===== config.mk =====
export PLATFORM = ihp-sg13g2
export DESIGN_NAME = demux_1_to_4_buffered
export DESIGN_NICKNAME = d
export VERILOG_FILES = /design/src/rtl/demux_pkg.sv /design/src/rtl/demux_lane_buffer.sv /design/src/rtl/demux_1_to_4_buffered.sv
export SDC_FILE = /design/constraint.sdc
export NUM_CORES = 1
export LEC_CHECK = 0
export BUFFER_PORTS_ARGS = -buffer_cell sg13g2_buf_2
export CORE_ASPECT_RATIO = 0.5
export CORE_MARGIN = 35
export CORE_UTILIZATION = 45
export DETAILED_ROUTE_END_ITERATION = 7
export GPL_TIMING_DRIVEN = 0
export HOLD_SLACK_MARGIN = 0.06
export PLACE_DENSITY = 0.72
export SYNTH_ARGS = -nofsm -noshare
export SYNTH_HDL_FRONTEND = slang
export SYNTH_HIERARCHICAL = 1
export SYNTH_SLANG_ARGS = --single-unit

===== constraint.sdc =====
create_clock -name clk -period 1.4 [get_ports clk]
set_clock_uncertainty 0.1 [all_clocks]
set_input_delay 0.14 -clock clk [delete_from_list [all_inputs] [get_ports clk]]
set_output_delay 0.14 -clock clk [all_outputs]
set_load 0.01 [all_outputs]

===== src/rtl/demux_pkg.sv =====
// demux_pkg: shared constants and lane state encoding for the buffered 1-to-4 demux
// Optional feature macro: DEMUX_LANE_COUNT_EN (per-lane drain counters)
package demux_pkg;
    localparam int LANES   = 4;
    localparam int SEL_W   = 2;
    localparam int COUNT_W = 8;
    typedef enum logic {
        LANE_EMPTY = 1'b0,
        LANE_FULL  = 1'b1
    } lane_state_t;
endpackage


===== src/rtl/demux_lane_buffer.sv =====
// demux_lane_buffer: one-entry register slice holding a single word for one output lane
// Ports: clk, reset (async, active-high), load (accept data_in this edge),
//        ready (consumer takes the word), data_in, valid/data (holding register),
//        count (completed drains, only with DEMUX_LANE_COUNT_EN)
module demux_lane_buffer
    import demux_pkg::*;
#(
    parameter int N_BITS = 32
) (
    input  logic              clk,
    input  logic              reset,
    input  logic              load,
    input  logic              ready,
    input  logic [N_BITS-1:0] data_in,
    output logic              valid,
    output logic [N_BITS-1:0] data
`ifdef DEMUX_LANE_COUNT_EN
    ,
    output logic [COUNT_W-1:0] count
`endif
);
    lane_state_t state, state_next;
    logic        drain;

    assign valid = (state == LANE_FULL);
    assign drain = valid & ready;

    // A load wins over a drain so a simultaneous drain+load stays FULL with the new word.
    always_comb begin
        state_next = state;
        state_next = load ? LANE_FULL : (drain ? LANE_EMPTY : state);
    end

    always_ff @(posedge clk or posedge reset) begin
        if (reset) state <= LANE_EMPTY;
        else       state <= state_next;
    end

    always_ff @(posedge clk or posedge reset) begin
        if (reset)     data <= '0;
        else if (load) data <= data_in;
    end

`ifdef DEMUX_LANE_COUNT_EN
    // Natural 8-bit wrap gives 255 -> 0.
    always_ff @(posedge clk or posedge reset) begin
        if (reset)      count <= '0;
        else if (drain) count <= count + 1'b1;
    end
`endif
endmodule


===== src/rtl/demux_1_to_4_buffered.sv =====
// demux_1_to_4_buffered: steers one valid/ready stream into four independently draining lanes
// Ports: clk, reset (async, active-high), Selector (destination lane), In_Valid/In_Data/In_Ready
//        (input stream), Out_Valid/Out_Ready (per-lane handshake), Out_Data_0..3 (lane registers),
//        Out_Count_0..3 (per-lane drain counts, only with DEMUX_LANE_COUNT_EN)
module demux_1_to_4_buffered
    import demux_pkg::*;
#(
    parameter int N_BITS = 32
) (
    input  logic              clk,
    input  logic              reset,
    input  logic [SEL_W-1:0]  Selector,
    input  logic              In_Valid,
    input  logic [N_BITS-1:0] In_Data,
    output logic              In_Ready,
    output logic [LANES-1:0]  Out_Valid,
    input  logic [LANES-1:0]  Out_Ready,
    output logic [N_BITS-1:0] Out_Data_0,
    output logic [N_BITS-1:0] Out_Data_1,
    output logic [N_BITS-1:0] Out_Data_2,
    output logic [N_BITS-1:0] Out_Data_3
`ifdef DEMUX_LANE_COUNT_EN
    ,
    output logic [COUNT_W-1:0] Out_Count_0,
    output logic [COUNT_W-1:0] Out_Count_1,
    output logic [COUNT_W-1:0] Out_Count_2,
    output logic [COUNT_W-1:0] Out_Count_3
`endif
);
    logic [LANES-1:0]             load;
    logic [LANES-1:0][N_BITS-1:0] lane_data;
`ifdef DEMUX_LANE_COUNT_EN
    logic [LANES-1:0][COUNT_W-1:0] lane_count;
`endif

    // Only the addressed lane gates acceptance; a draining lane passes a new word through.
    assign In_Ready = ~Out_Valid[Selector] | Out_Ready[Selector];

    genvar i;
    generate
        for (i = 0; i < LANES; i++) begin : g_lane
            assign load[i] = In_Valid & In_Ready & (Selector == SEL_W'(i));
            demux_lane_buffer #(.N_BITS(N_BITS)) u_lane (
                .clk     (clk),
                .reset   (reset),
                .load    (load[i]),
                .ready   (Out_Ready[i]),
                .data_in (In_Data),
                .valid   (Out_Valid[i]),
                .data    (lane_data[i])
`ifdef DEMUX_LANE_COUNT_EN
                ,
                .count   (lane_count[i])
`endif
            );
        end
    endgenerate

    assign Out_Data_0 = lane_data[0];
    assign Out_Data_1 = lane_data[1];
    assign Out_Data_2 = lane_data[2];
    assign Out_Data_3 = lane_data[3];
`ifdef DEMUX_LANE_COUNT_EN
    assign Out_Count_0 = lane_count[0];
    assign Out_Count_1 = lane_count[1];
    assign Out_Count_2 = lane_count[2];
    assign Out_Count_3 = lane_count[3];
`endif
endmodule


===== ihp-sg13g2_excerpts/config.mk =====
# Some lines of ihp-sg13g2/config.mk
# The design's config.mk overrides what is set with ?=.
export DONT_USE_CELLS += \
sg13g2_lgcp_1 \
sg13g2_sighold \
sg13g2_slgcp_1 \
sg13g2_dfrbp_2
export CORE_MARGIN ?= 17.5
export PLACE_DENSITY ?= 0.65
export MIN_ROUTING_LAYER    ?= Metal2
export MAX_ROUTING_LAYER    ?= Metal5

===== ihp-sg13g2_excerpts/tech.lef =====
# Some lines of ihp-sg13g2/lef/sg13g2_tech.lef
LAYER Metal2
  TYPE ROUTING ;
  DIRECTION VERTICAL ;
  PITCH 0.48 ;
  WIDTH 0.20 ;
END Metal2
LAYER Metal3
  TYPE ROUTING ;
  DIRECTION HORIZONTAL ;
  PITCH 0.42 ;
  WIDTH 0.20 ;
END Metal3
LAYER Metal4
  TYPE ROUTING ;
  DIRECTION VERTICAL ;
  PITCH 0.48 ;
  WIDTH 0.20 ;
END Metal4
LAYER Metal5
  TYPE ROUTING ;
  DIRECTION HORIZONTAL ;
  PITCH 0.42 ;
  WIDTH 0.20 ;
END Metal5
# Some lines of ihp-sg13g2/lef/sg13g2_stdcell.lef
SITE CoreSite
  CLASS CORE ;
  SIZE 0.48 BY 3.78 ;
END CoreSite

===== ihp-sg13g2_excerpts/setRC.tcl =====
# Some lines of ihp-sg13g2/setRC.tcl
# kohm/um and pF/um, for estimates until the routed wires are extracted.
set_layer_rc -layer Metal2 -resistance 2.53519E-03 -capacitance 1.69121E-04
set_layer_rc -layer Metal3 -resistance 1.54329E-03 -capacitance 1.82832E-04
set_layer_rc -layer Metal4 -resistance 6.31424E-04 -capacitance 1.66454E-04
set_layer_rc -layer Metal5 -resistance 6.84051E-04 -capacitance 8.57431E-05
set_wire_rc -signal -resistance 2.07259E-03 -capacitance 1.73072E-04
set_wire_rc -clock -resistance 2.48603E-03 -capacitance 1.44812E-04

===== ihp-sg13g2_excerpts/cells.lib =====
/* Excerpt of the cell library that the flow read, with its values unchanged. Cells: for some kinds
   of gate, the type with the most total area after synthesis of the first run. Some cells of the
   worst setup path after layout of the first run are included. Some of that path's arcs have their
   delay table, in full. Other cells, attributes and tables are omitted. */
/* ihp-sg13g2/lib/sg13g2_stdcell_typ_1p20V_25C.lib */
library (sg13g2_stdcell_typ_1p20V_25C) {
  delay_model : table_lookup;
  capacitive_load_unit (1,pf);
  leakage_power_unit : "1pW";
  time_unit : "1ns";
  voltage_unit : "1V";
  input_threshold_pct_fall : 50;
  input_threshold_pct_rise : 50;
  nom_temperature : 25;
  nom_voltage : 1.2;
  output_threshold_pct_fall : 50;
  output_threshold_pct_rise : 50;
  slew_lower_threshold_pct_fall : 20;
  slew_lower_threshold_pct_rise : 20;
  slew_upper_threshold_pct_fall : 80;
  slew_upper_threshold_pct_rise : 80;
  operating_conditions (sg13g2_stdcell_typ_1p20V_25C) {
    process : 1;
    temperature : 25;
    voltage : 1.2;
  }
  lu_table_template (TIMING_DELAY_7x7ds1) {
    variable_1 : input_net_transition;
    variable_2 : total_output_net_capacitance;
  }
  cell (sg13g2_and4_1) {
    area : 14.5152;
    pin (X) {
      direction : "output";
      function : "(A*B*C*D)";
      max_capacitance : 0.3;
      timing () {
        related_pin : "D";
        timing_sense : positive_unate;
        timing_type : combinational;
        cell_rise (TIMING_DELAY_7x7ds1) {
          index_1 ("0.0186, 0.0966, 0.174, 0.3294, 0.6408, 1.263, 2.5074");
          index_2 ("0.001, 0.0234, 0.039, 0.0648, 0.108, 0.18, 0.3");
          values ( \
            "0.139669, 0.222515, 0.268042, 0.340424, 0.460277, 0.659686, 0.992166", \
            "0.167619, 0.250848, 0.296248, 0.368772, 0.488779, 0.688332, 1.02136", \
            "0.188147, 0.272422, 0.317811, 0.390374, 0.51056, 0.710065, 1.04319", \
            "0.219707, 0.306693, 0.352879, 0.425586, 0.545731, 0.74549, 1.07782", \
            "0.266848, 0.358678, 0.406037, 0.478739, 0.599117, 0.799065, 1.13135", \
            "0.328531, 0.433812, 0.482444, 0.556144, 0.67682, 0.876498, 1.209", \
            "0.406744, 0.535035, 0.590055, 0.667628, 0.790693, 0.991839, 1.32368" \
          );
        }
      }
    }
    pin (A) {
      direction : "input";
      capacitance : 0.00236977;
    }
    pin (B) {
      direction : "input";
      capacitance : 0.00249579;
    }
    pin (C) {
      direction : "input";
      capacitance : 0.00249119;
    }
    pin (D) {
      direction : "input";
      capacitance : 0.00249915;
    }
  }
  cell (sg13g2_buf_16) {
    area : 45.36;
    cell_leakage_power : 1385.39;
    pin (X) {
      direction : "output";
      function : "A";
      max_capacitance : 4.8;
      timing () {
        related_pin : "A";
        timing_sense : positive_unate;
        timing_type : combinational;
        cell_rise (TIMING_DELAY_7x7ds1) {
          index_1 ("0.0186, 0.0966, 0.174, 0.3294, 0.6408, 1.263, 2.5074");
          index_2 ("0.001, 0.3744, 0.624, 1.0368, 1.728, 2.88, 4.8");
          values ( \
            "0.0559696, 0.129942, 0.174003, 0.246122, 0.366899, 0.567565, 0.901839", \
            "0.09361, 0.168776, 0.212744, 0.284899, 0.405533, 0.606663, 0.940961", \
            "0.118026, 0.195208, 0.238981, 0.311206, 0.431669, 0.632459, 0.966917", \
            "0.153532, 0.234971, 0.278392, 0.350112, 0.470125, 0.670778, 1.00496", \
            "0.20233, 0.294003, 0.336776, 0.408536, 0.527923, 0.72739, 1.06152", \
            "0.267844, 0.375442, 0.419163, 0.490642, 0.60992, 0.808407, 1.14129", \
            "0.357741, 0.487835, 0.534002, 0.609052, 0.728364, 0.926306, 1.25873" \
          );
        }
      }
    }
    pin (A) {
      direction : "input";
      capacitance : 0.0170499;
    }
  }
  cell (sg13g2_dfrbpq_1) {
    area : 48.9888;
    cell_leakage_power : 510.516;
    pin (Q) {
      direction : "output";
      function : "IQ";
      max_capacitance : 0.3;
    }
    pin (CLK) {
      direction : "input";
      capacitance : 0.00276968;
    }
    pin (D) {
      direction : "input";
      capacitance : 0.00141962;
    }
    pin (RESET_B) {
      direction : "input";
      capacitance : 0.00508666;
    }
    ff (IQ,IQN) {
      clear : "RESET_B'";
      clocked_on : "CLK";
      next_state : "D";
    }
  }
  cell (sg13g2_mux2_1) {
    area : 18.144;
    cell_leakage_power : 246.339;
    pin (X) {
      direction : "output";
      function : "(!S*A0)+(S*A1)";
      max_capacitance : 0.3;
    }
    pin (A0) {
      direction : "input";
      capacitance : 0.00278055;
    }
    pin (A1) {
      direction : "input";
      capacitance : 0.00288461;
    }
    pin (S) {
      direction : "input";
      capacitance : 0.00505031;
    }
  }
  cell (sg13g2_nand2b_1) {
    area : 9.072;
    pin (Y) {
      direction : "output";
      function : "!(!A_N*B)";
      max_capacitance : 0.3;
      timing () {
        related_pin : "B";
        timing_sense : negative_unate;
        timing_type : combinational;
        cell_rise (TIMING_DELAY_7x7ds1) {
          index_1 ("0.0186, 0.0966, 0.174, 0.3294, 0.6408, 1.263, 2.5074");
          index_2 ("0.001, 0.0234, 0.039, 0.0648, 0.108, 0.18, 0.3");
          values ( \
            "0.0261567, 0.0904872, 0.133911, 0.205497, 0.325273, 0.524883, 0.85685", \
            "0.0523392, 0.133828, 0.178331, 0.250164, 0.369948, 0.569893, 0.901993", \
            "0.0661732, 0.168479, 0.217948, 0.292339, 0.412477, 0.611799, 0.94405", \
            "0.0846568, 0.222798, 0.284512, 0.370442, 0.498059, 0.700032, 1.03219", \
            "0.107456, 0.302077, 0.38495, 0.496777, 0.649932, 0.870633, 1.21111", \
            "0.133244, 0.404969, 0.52356, 0.674861, 0.878904, 1.1514, 1.53669", \
            "0.157814, 0.532113, 0.700797, 0.920418, 1.20266, 1.57268, 2.06406" \
          );
        }
      }
    }
    pin (A_N) {
      direction : "input";
      capacitance : 0.00224218;
    }
    pin (B) {
      direction : "input";
      capacitance : 0.00302537;
    }
  }
}

# --- Yosys cells after proc, flatten, opt, wreduce, memory -nomap -nowiden ---
# Cells that the tools add are included.
# Widths: inputs -> output; s select.
classes:
  n_eq_ne: 3
  n_reduce_logical: 5
  n_lt_le_gt_ge: 1
  bitwise_logic: 11
  mux: 12
ops:
  columns: ["operator", "count"]
  rows:
  - ["$mux 1", 10]
  - ["$and 1x1->1", 9]
  - ["$reduce_bool 2->1", 4]
  - ["$bmux 1 s2", 2]
  - ["$eq 2x2->1 const B", 2]
  - ["$lt 2x3->1 const B", 1]
  - ["$eq 2x1->1 const B", 1]
  - ["$logic_not 2->1", 1]
  - ["$not 1->1", 1]
  - ["$or 1x1->1", 1]
totals:
  in_bits: 41
  out_inout_bits: 133
  ff_bits: 132
  elab_cells: 40

# --- Logic depth before layout (Yosys ltp) ---
# Gate-level depths: netlist of the first run.
logic_depth:
  ltp_word: 7
  mapped_depth: 5
  ltp_nobuf: 3

# --- Hierarchy ---
# Netlist of the first run, hierarchy kept.
modules_own_cells:
  columns: ["module", "n_inst", "cells_per_inst", "seq_area_each_um2", "area_per_inst_um2"]
  rows:
  - ["demux_lane_buffer", 4, 72, 1616.6, 2407.7]
  - ["demux_1_to_4_buffered", 1, 11, 0.0, 147.0]

# --- Least setup slack after synthesis of the first run ---
# Ideal clock, no wire load.
synth_path:
  kind: "register to register"
  startpoint: "reg g_lane[2].u_lane.state"
  endpoint: "reg g_lane[2].u_lane.data[0]"
  setup_ns: 0.122
  arrival_time_ns: 0.765
  path_buffers: 2
  stages_incl_launch_ff: 6
  synth_period_minus_slack_ns: 0.987
  setup_slack_ns: 0.413
  required_ns: 1.178
  path_cell_list: "dfrbpq_1 > nand2b_1 > and4_1 > buf_16 > buf_16 > mux2_1"
synth_via:
  elab_chain_len: 6
synth_rtl:
  columns: ["element", "line", "source"]
  rows:
  - ["start: declaration", "demux_lane_buffer.sv:22", "lane_state_t state, state_next;"]
  - ["start signal: assignment", "demux_lane_buffer.sv:36", "else state <= state_next;"]
  - ["$bmux 1 s2", "demux_1_to_4_buffered.sv:37", "assign In_Ready = ~Out_Valid[Selector] | Out_Ready[Selector];"]
  - ["$mux 1 (implied by the code)", "demux_1_to_4_buffered.sv:37", null]
  - ["$not 1->1", "demux_1_to_4_buffered.sv:37", null]
  - ["$or 1x1->1", "demux_1_to_4_buffered.sv:37", null]
  - ["$and 1x1->1 (2 in series)", "demux_1_to_4_buffered.sv:42", "assign load[i] = In_Valid & In_Ready & (Selector == SEL_W'(i));"]
  - ["named net load[2]", "demux_1_to_4_buffered.sv:30", "logic [LANES-1:0] load;"]
  - ["end signal: assignment", "demux_lane_buffer.sv:41", "else if (load) data <= data_in;"]
  - ["end: declaration", "demux_lane_buffer.sv:16", "output logic [N_BITS-1:0] data"]
# The timed path passes the listed nets, and every way through them passes these cells. The select of a mux whose other input is x is not followed.
# A chain may end at the register's enable or synchronous reset.

# --- Final worst setup path of the first run ---
layout_path:
  startpoint: "reg g_lane[2].u_lane.state"
  endpoint: "reg g_lane[2].u_lane.data[22]"
# Same word-level chain as after synthesis.

# --- Use of the excerpt's cells after synthesis of the first run ---
synth_cells_by_type:
  columns: ["lib_cell", "count", "total_area_um2"]
  rows:
  - ["dfrbpq_1", 132, 6466.5]
  - ["mux2_1", 116, 2104.7]
  - ["buf_16", 16, 725.8]
  - ["and4_1", 3, 43.5]
  - ["nand2b_1", 4, 36.3]
  - ["types not in the excerpt (6)", 28, 401.0]
  - ["total", 299, 9777.8]

# --- Slew, load and delay along the final worst setup path of the first run ---
# Loads are pin plus wire capacitance. Wire resistance can move a delay away from a plain table lookup.
layout_launch:
  kind: "register to register"
  launch_clk_at_ns: 0.3582
layout_path_arcs:
  columns: ["lib_cell", "arc", "edges", "wire_delay_in_ns", "input_slew_ns", "load_pF", "arc_delay_ns"]
  rows:
  - ["dfrbpq_1", "CLK to Q", "rise to fall", 0.0000, 0.0226, 0.0115, 0.1819]
  - ["nand2b_1", "B to Y", "fall to rise", 0.0001, 0.0437, 0.0128, 0.0712]
  - ["and4_1", "D to X", "rise to rise", 0.0002, 0.0674, 0.0190, 0.2235]
  - ["buf_16", "A to X", "rise to rise", 0.0002, 0.0998, 0.0816, 0.1106]
  - ["buf_16", "A to X", "rise to rise", 0.0011, 0.0361, 0.0222, 0.0686]
  - ["buf_1", "A to X", "rise to rise", 0.0002, 0.0202, 0.0709, 0.2475]
  - ["mux2_1", "S to X", "rise to fall", 0.0008, 0.2920, 0.0046, 0.2269]
layout_path_end:
  arrival_time_ns: 1.4910
  required_ns: 1.5382
  setup_slack_ns: 0.0472

==> results of run 1 <==
[placed cells by master (no fill, tap or decap)]
master / Yosys / layout
buf_2: 0 / 181
dfrbpq_1: 132 / 132
mux2_1: 116 / 116
dlygate4sd3_1: 0 / 36
buf_8: 0 / 33
buf_16: 16 / 32
buf_1: 0 / 24
inv_1: 9 / 13
mux2_2: 12 / 12
nand2b_1: 4 / 4
a21o_1: 4 / 4
and4_1: 3 / 3
inv_2: 1 / 1
mux4_1: 1 / 1
and4_2: 1 / 1
[power by group through the flow]
| stage | Clock [µW] | Sequential (µW) | Combinational (µW) |
|---|---|---|---|
| finish | 4770 | 6290 | 1700 |
| global route | 4960 | 6340 | 1830 |
| CTS | 4790 | 6290 | 1740 |
| detailed placement | 0 | 6310 | 1680 |
| global placement | 0 | 6310 | 1620 |
| floorplan | 0 | 6430 | 583 |
[state kept, by name, summed over array words and instances, names as in the netlist]
signal	flops
g_lane.u_lane/valid	4
g_lane.u_lane/data	128
[per-stage QoR]
step           area, µm²    TNS, ns  hold slack, ns  total power, µW   util
3_5_place_dp       11600    -0.0756           0.208             7980  0.566
5_1_grt            13700  -0.000641           0.105            13100  0.670
4_1_cts            13700          0           0.107            12800  0.669
2_1_floorplan       9780          0           0.169             7010      -
6_report           13700          0           0.126            12800  0.670
3_3_place_gp       11300     -16.54           0.207             7930  0.554
[tightest hold or removal path: cells and delay by family]
family / cells / cell delay, ns
multiplexers: 1 / 0.10
AND/OR/NAND/NOR: 1 / 0.11
buffers and inverters: 2 / 0.17
[what timing repair did]
action	CTS	global route
gates resized for setup	0	8
hold endpoints to repair	132	0
setup buffers	0	0
endpoints found under the setup margin	0	53
hold buffers	36	0
[cell families after synthesis]
family,after synthesis,share of synthesized area
muxes,129,0.244
DFF,132,0.661
AOI/OAI and AO/OA,4,0.00520
and+or+nand+nor,8,0.00983
buffers and inverters,26,0.0800
[cell type report]
type	count	area share
buffer	16	0.0529
clock buffer	49	0.110
clock inverter	4	0.00159
inverter	10	0.00410
multi-input combinational	141	0.185
sequential	132	0.472
timing repair buffer	241	0.175
[metal layers]
metal / track usage / share of wire / up-vias
Metal3: 0.0891 / 0.35 / 49
Metal5: 0 / 0 / -
Metal1: - / - / 1764
Metal4: 0.000956 / 0.012 / 0
Metal2: 0.197 / 0.63 / 1726
[worst paths after layout]
path / from / to / slack, ns / depth (start not counted)
setup / recovery: g_lane[2].u_lane/valid / g_lane[2].u_lane/data[22] / 0.05 / 6
min in group asynchronous: reset / g_lane[0].u_lane/valid / 0.15 / 3
setup reg to reg: g_lane[2].u_lane/valid / g_lane[2].u_lane/data[22] / 0.05 / 6
hold / removal: Selector[0] / g_lane[1].u_lane/data[10] / 0.13 / 4
max in group asynchronous: reset / g_lane[2].u_lane/data[7] / 0.37 / 5
hold reg to reg: g_lane[2].u_lane/data[24] / g_lane[2].u_lane/data[24] / 0.21 / 1
==> results.toml, run 1 <==
[clocking]
ctsHtreeMaxLevel = 5
cts.sinks = 132
root_buffer = "buf_8"
insertion_delay_ns = 0.36
cts_tree = "built"
clk_path_buf_depth = 3
path_clk_slew_ns = 0.02
cts_buffers = 49

[logic_synthesis]
yosysMostFrequentCell = "dfrbpq_1"
netlist_area_um2 = 9780
synth-seq-area-share = 0.661
yosys-top-cells-area = "dfrbpq_1, mux2_1, buf_16"
synth_top_area_share = 0.661
syn_nets = 340
post-synth-top-area-cell = "dfrbpq_1"
ys_types = 11
post_synth.cell_area_avg_um2 = 32.7
synth_flop_cell = "dfrbpq_1"
netlist_instances = 299
synth_common_cells = "dfrbpq_1, mux2_1, buf_16, mux2_2, inv_1"
ys_seq_elements = 132
ys_warn_count = 7

[global_route]
grt_use_total = 0.0690
overflow = 0
grt_max_degree = 17
grt_pass1_wl_um = 35700
grt_pass1_vias = 3837
antenna_found_initial = 0

[power_and_ir_drop]
netSwitchingPower_uw = 2400
seqPwrFrac = 0.493
p_leak_uw = 0.583
power_frac_clock = 0.374
intPower_uw = 10400
sw_frac_of_total = 0.188
irDropWorstVdd_mv = 4.90
p_comb_frac = 0.133
power_density_nw_per_um2 = 931

[run_status]
outcome = "finished, violations left"
violations = "fanout limit"

[routing]
drt_pre_antenna_iters = 4
drtIter0Drc = 169
detail-route-antenna-nets = 0
drt-metal2-wl_um = 16400
drc = 0
wl_per_cell_um = 43.8
metal3WireLength_um = 9190
routed_via_density = 5.97
dr_total_vias = 3539
totalWireLength_um = 26000
metal4_length_um = 318

[critical_path]
path_cells = "nand2b_1 > and4_1 > buf_16 > buf_16 > buf_1 > mux2_1"
crit_arrival_ns = 1.49
slowest_delay_ns = 0.25
cp.required_ns = 1.54
crit_family = "buffers and inverters"
critPathBufInv = 3
crit_type = "reg2reg"
cp-end-kind = "flop"
worstSetupStartpointType = "flop"
crit_slowest_cell = "buf_1"
crit_fanout = 8
timing.critical_path.mode_cell = "buf_16"

[cells_and_area]
area_growth_pct = 40.2
n_antenna_cell = 0
nFillCells = 837
layout-drive-gt1-share = 0.438
seq_area_um2 = 6470
nets = 632
fin_cells = 593
multi_input_area_um2 = 2530

[floorplanning]
die_h_um = 174
initial_core_util = 0.478
die_w_um = 278
coreArea_um2 = 20500
num_io_pins = 174
dieArea_um2 = 48500
rows = 26
taps = 0

[place]
io_buffer_count = 173
dpl.cell_count = 504
dp_slack_ns = -0.0126
gp_congestion = 0.536
dp_hpwl_um = 19800

[timing]
setup_ws_ns = 0.0472
slew_headroom = 0.877
setup_viol = 0
fmax_mhz = 739
hold_violations = 0
drv_slew = 0
period_share = 0.966
layout_min_cycle_time_ns = 1.35
drv_fanout = 1
worst-slew-pin-transition_ns = 0.309

[min_path]
hold_class = "in2reg"

[run]
max_cap_viol_count = 0
No activity file was read; power rests on OpenSTA's default activity.
==> inputs of run 2 (changes only) <==
--- a/config.mk
+++ b/config.mk
@@ -9,10 +9,11 @@
 export CORE_ASPECT_RATIO = 0.5
 export CORE_MARGIN = 35
 export CORE_UTILIZATION = 45
+export CTS_BUF_LIST = sg13g2_buf_4 sg13g2_buf_8
 export DETAILED_ROUTE_END_ITERATION = 7
-export GPL_TIMING_DRIVEN = 0
 export HOLD_SLACK_MARGIN = 0.06
 export PLACE_DENSITY = 0.72
+export SLEW_MARGIN = 30
 export SYNTH_ARGS = -nofsm -noshare
 export SYNTH_HDL_FRONTEND = slang
 export SYNTH_HIERARCHICAL = 1
==> results.toml, run 2 (synthesis results as in run 1) <==
[routing]
drtIter0Drc = 171
drt_pre_antenna_iters = 4
wl_per_cell_um = 40.5
metal3WireLength_um = 8420
drc = 0
dr_total_vias = 3386
totalWireLength_um = 23800
metal4_length_um = 252
drt-metal2-wl_um = 15200
detail-route-antenna-nets = 0
routed_via_density = 5.76

[place]
io_buffer_count = 173
gp_congestion = 0.536
dp_hpwl_um = 18700
dp_slack_ns = 0.153

[critical_path]
path_cells = "dlygate4sd3_1 > buf_2 > nand2b_1 > and4_1 > buf_1 > mux2_1"
slowest_delay_ns = 0.37
r2r_end = "g_lane[3].u_lane/data[3]"
crit_fanout = 8
crit_family = "buffers and inverters"
critPathBufInv = 3
crit_slowest_cell = "dlygate4sd3_1"
reg2reg_setup_slack_ns = 0.19
crit_type = "in2reg"
cp-end-kind = "flop"
regToRegStartpoint = "g_lane[3].u_lane/valid"
rr_worst_depth = 4
worstSetupStartpointType = "input port"
cp-startpoint = "Out_Ready[3]"
cp.required_ns = 1.48
crit_arrival_ns = 1.42

[floorplanning]
dieArea_um2 = 48500
taps = 0
num_io_pins = 174
coreArea_um2 = 20500
die_h_um = 174
initial_core_util = 0.478
rows = 26
die_w_um = 278

[clocking]
cts.sinks = 132
insertion_delay_ns = 0.30
cts_tree = "built"
root_buffer = "buf_8"
clk_path_buf_depth = 3
ctsResizeCount = 0
cts_buffers = 49
path_clk_slew_ns = 0.02
ctsHtreeMaxLevel = 5

[run]
max_cap_viol_count = 0

[min_path]
hold_class = "in2async"

[global_route]
grt_max_degree = 17
overflow = 0
grt_pass1_vias = 3810
grt_pass1_wl_um = 33500
grt_use_total = 0.0637
antenna_found_initial = 0

[run_status]
outcome = "finished, violations left"
violations = "fanout limit"

[cells_and_area]
area_growth_pct = 32.1
nFillCells = 921
final_common_cell = "buf_2"
nets = 627
n_antenna_cell = 0
largest_reg_flops = 128
mostFrequentLayoutCells = "buf_2, dfrbpq_1, mux2_1"
postLayoutCoreUtil = 0.631
largest-register = "g_lane.u_lane/data"
layout-drive-gt1-share = 0.444

[timing]
drv_fanout = 1
layout_min_cycle_time_ns = 1.34
hold_violations = 0
drv_slew = 0
setup_tns_ns = 0
period_share = 0.960
hold_ws_ns = 0.132
worst-slew-pin-transition_ns = 0.266
setup_viol = 0
slew_headroom = 0.894
fmax_mhz = 744
setup_ws_ns = 0.0564
rsz0062_at_grt = "no"

[power_and_ir_drop]
irDropWorstVdd_mv = 7.23
p_total_uw = 11700
p_leak_uw = 0.599
power_density_nw_per_um2 = 907
## run 2: cell count changes in the layout (fill, tap and decap cells not counted), sizes merged
cell and delta:
buf -5
## run 2: through the flow
stage	cell area, µm²	cells
2_1_floorplan	9780	299
3_3_place_gp	11200	499
3_5_place_dp	11200	499
4_1_cts	12900	588
5_1_grt	12900	588
6_report	12900	588
## run 2: worst max-delay path by stage
stage	endpoint	slack [ns]	cells after the start
detailed placement	g_lane[3].u_lane/data[3]	0.15	5
floorplan	g_lane[0].u_lane/data[0]	0.38	1
global placement	g_lane[3].u_lane/data[6]	0.20	5
global route	g_lane[3].u_lane/data[0]	0.03	6
finish	g_lane[3].u_lane/data[3]	0.06	6
CTS	g_lane[3].u_lane/data[4]	0.07	6
## run 2: area by class of cell
cell class,count,area (µm²),area share
clock buffers,49,1160,0.0895
multi-input cells,141,2530,0.196
inverters,10,56.2,0.00435
flip-flops and latches,132,6470,0.500
repair buffers,252,2690,0.208
clock inverters,4,21.8,0.00169
## run 2: report_power, final
group / internal, µW / switching, µW / total, µW
Sequential: 6030 / 257 / 6290
Clock: 2560 / 1220 / 3780
Combinational: 903 / 743 / 1650
Total: 9500 / 2220 / 11700
## run 2: tightest hold or removal path, cell delays in order
cell,delay (ns)
buf_2,0.07
inv_1,0.04
buf_2,0.14
## run 2: repair_timing
item	4_1_cts	5_1_grt
hold buffers	36	0
hold endpoints to repair	132	0
setup buffers	0	0
## run 2: per-layer routing
metal	up-vias	GRT usage	share of wire
Metal5	-	0	0.000084
Metal4	2	0	0.011
Metal1	1742	-	-
Metal3	26	0.0823	0.35
Metal2	1616	0.183	0.64
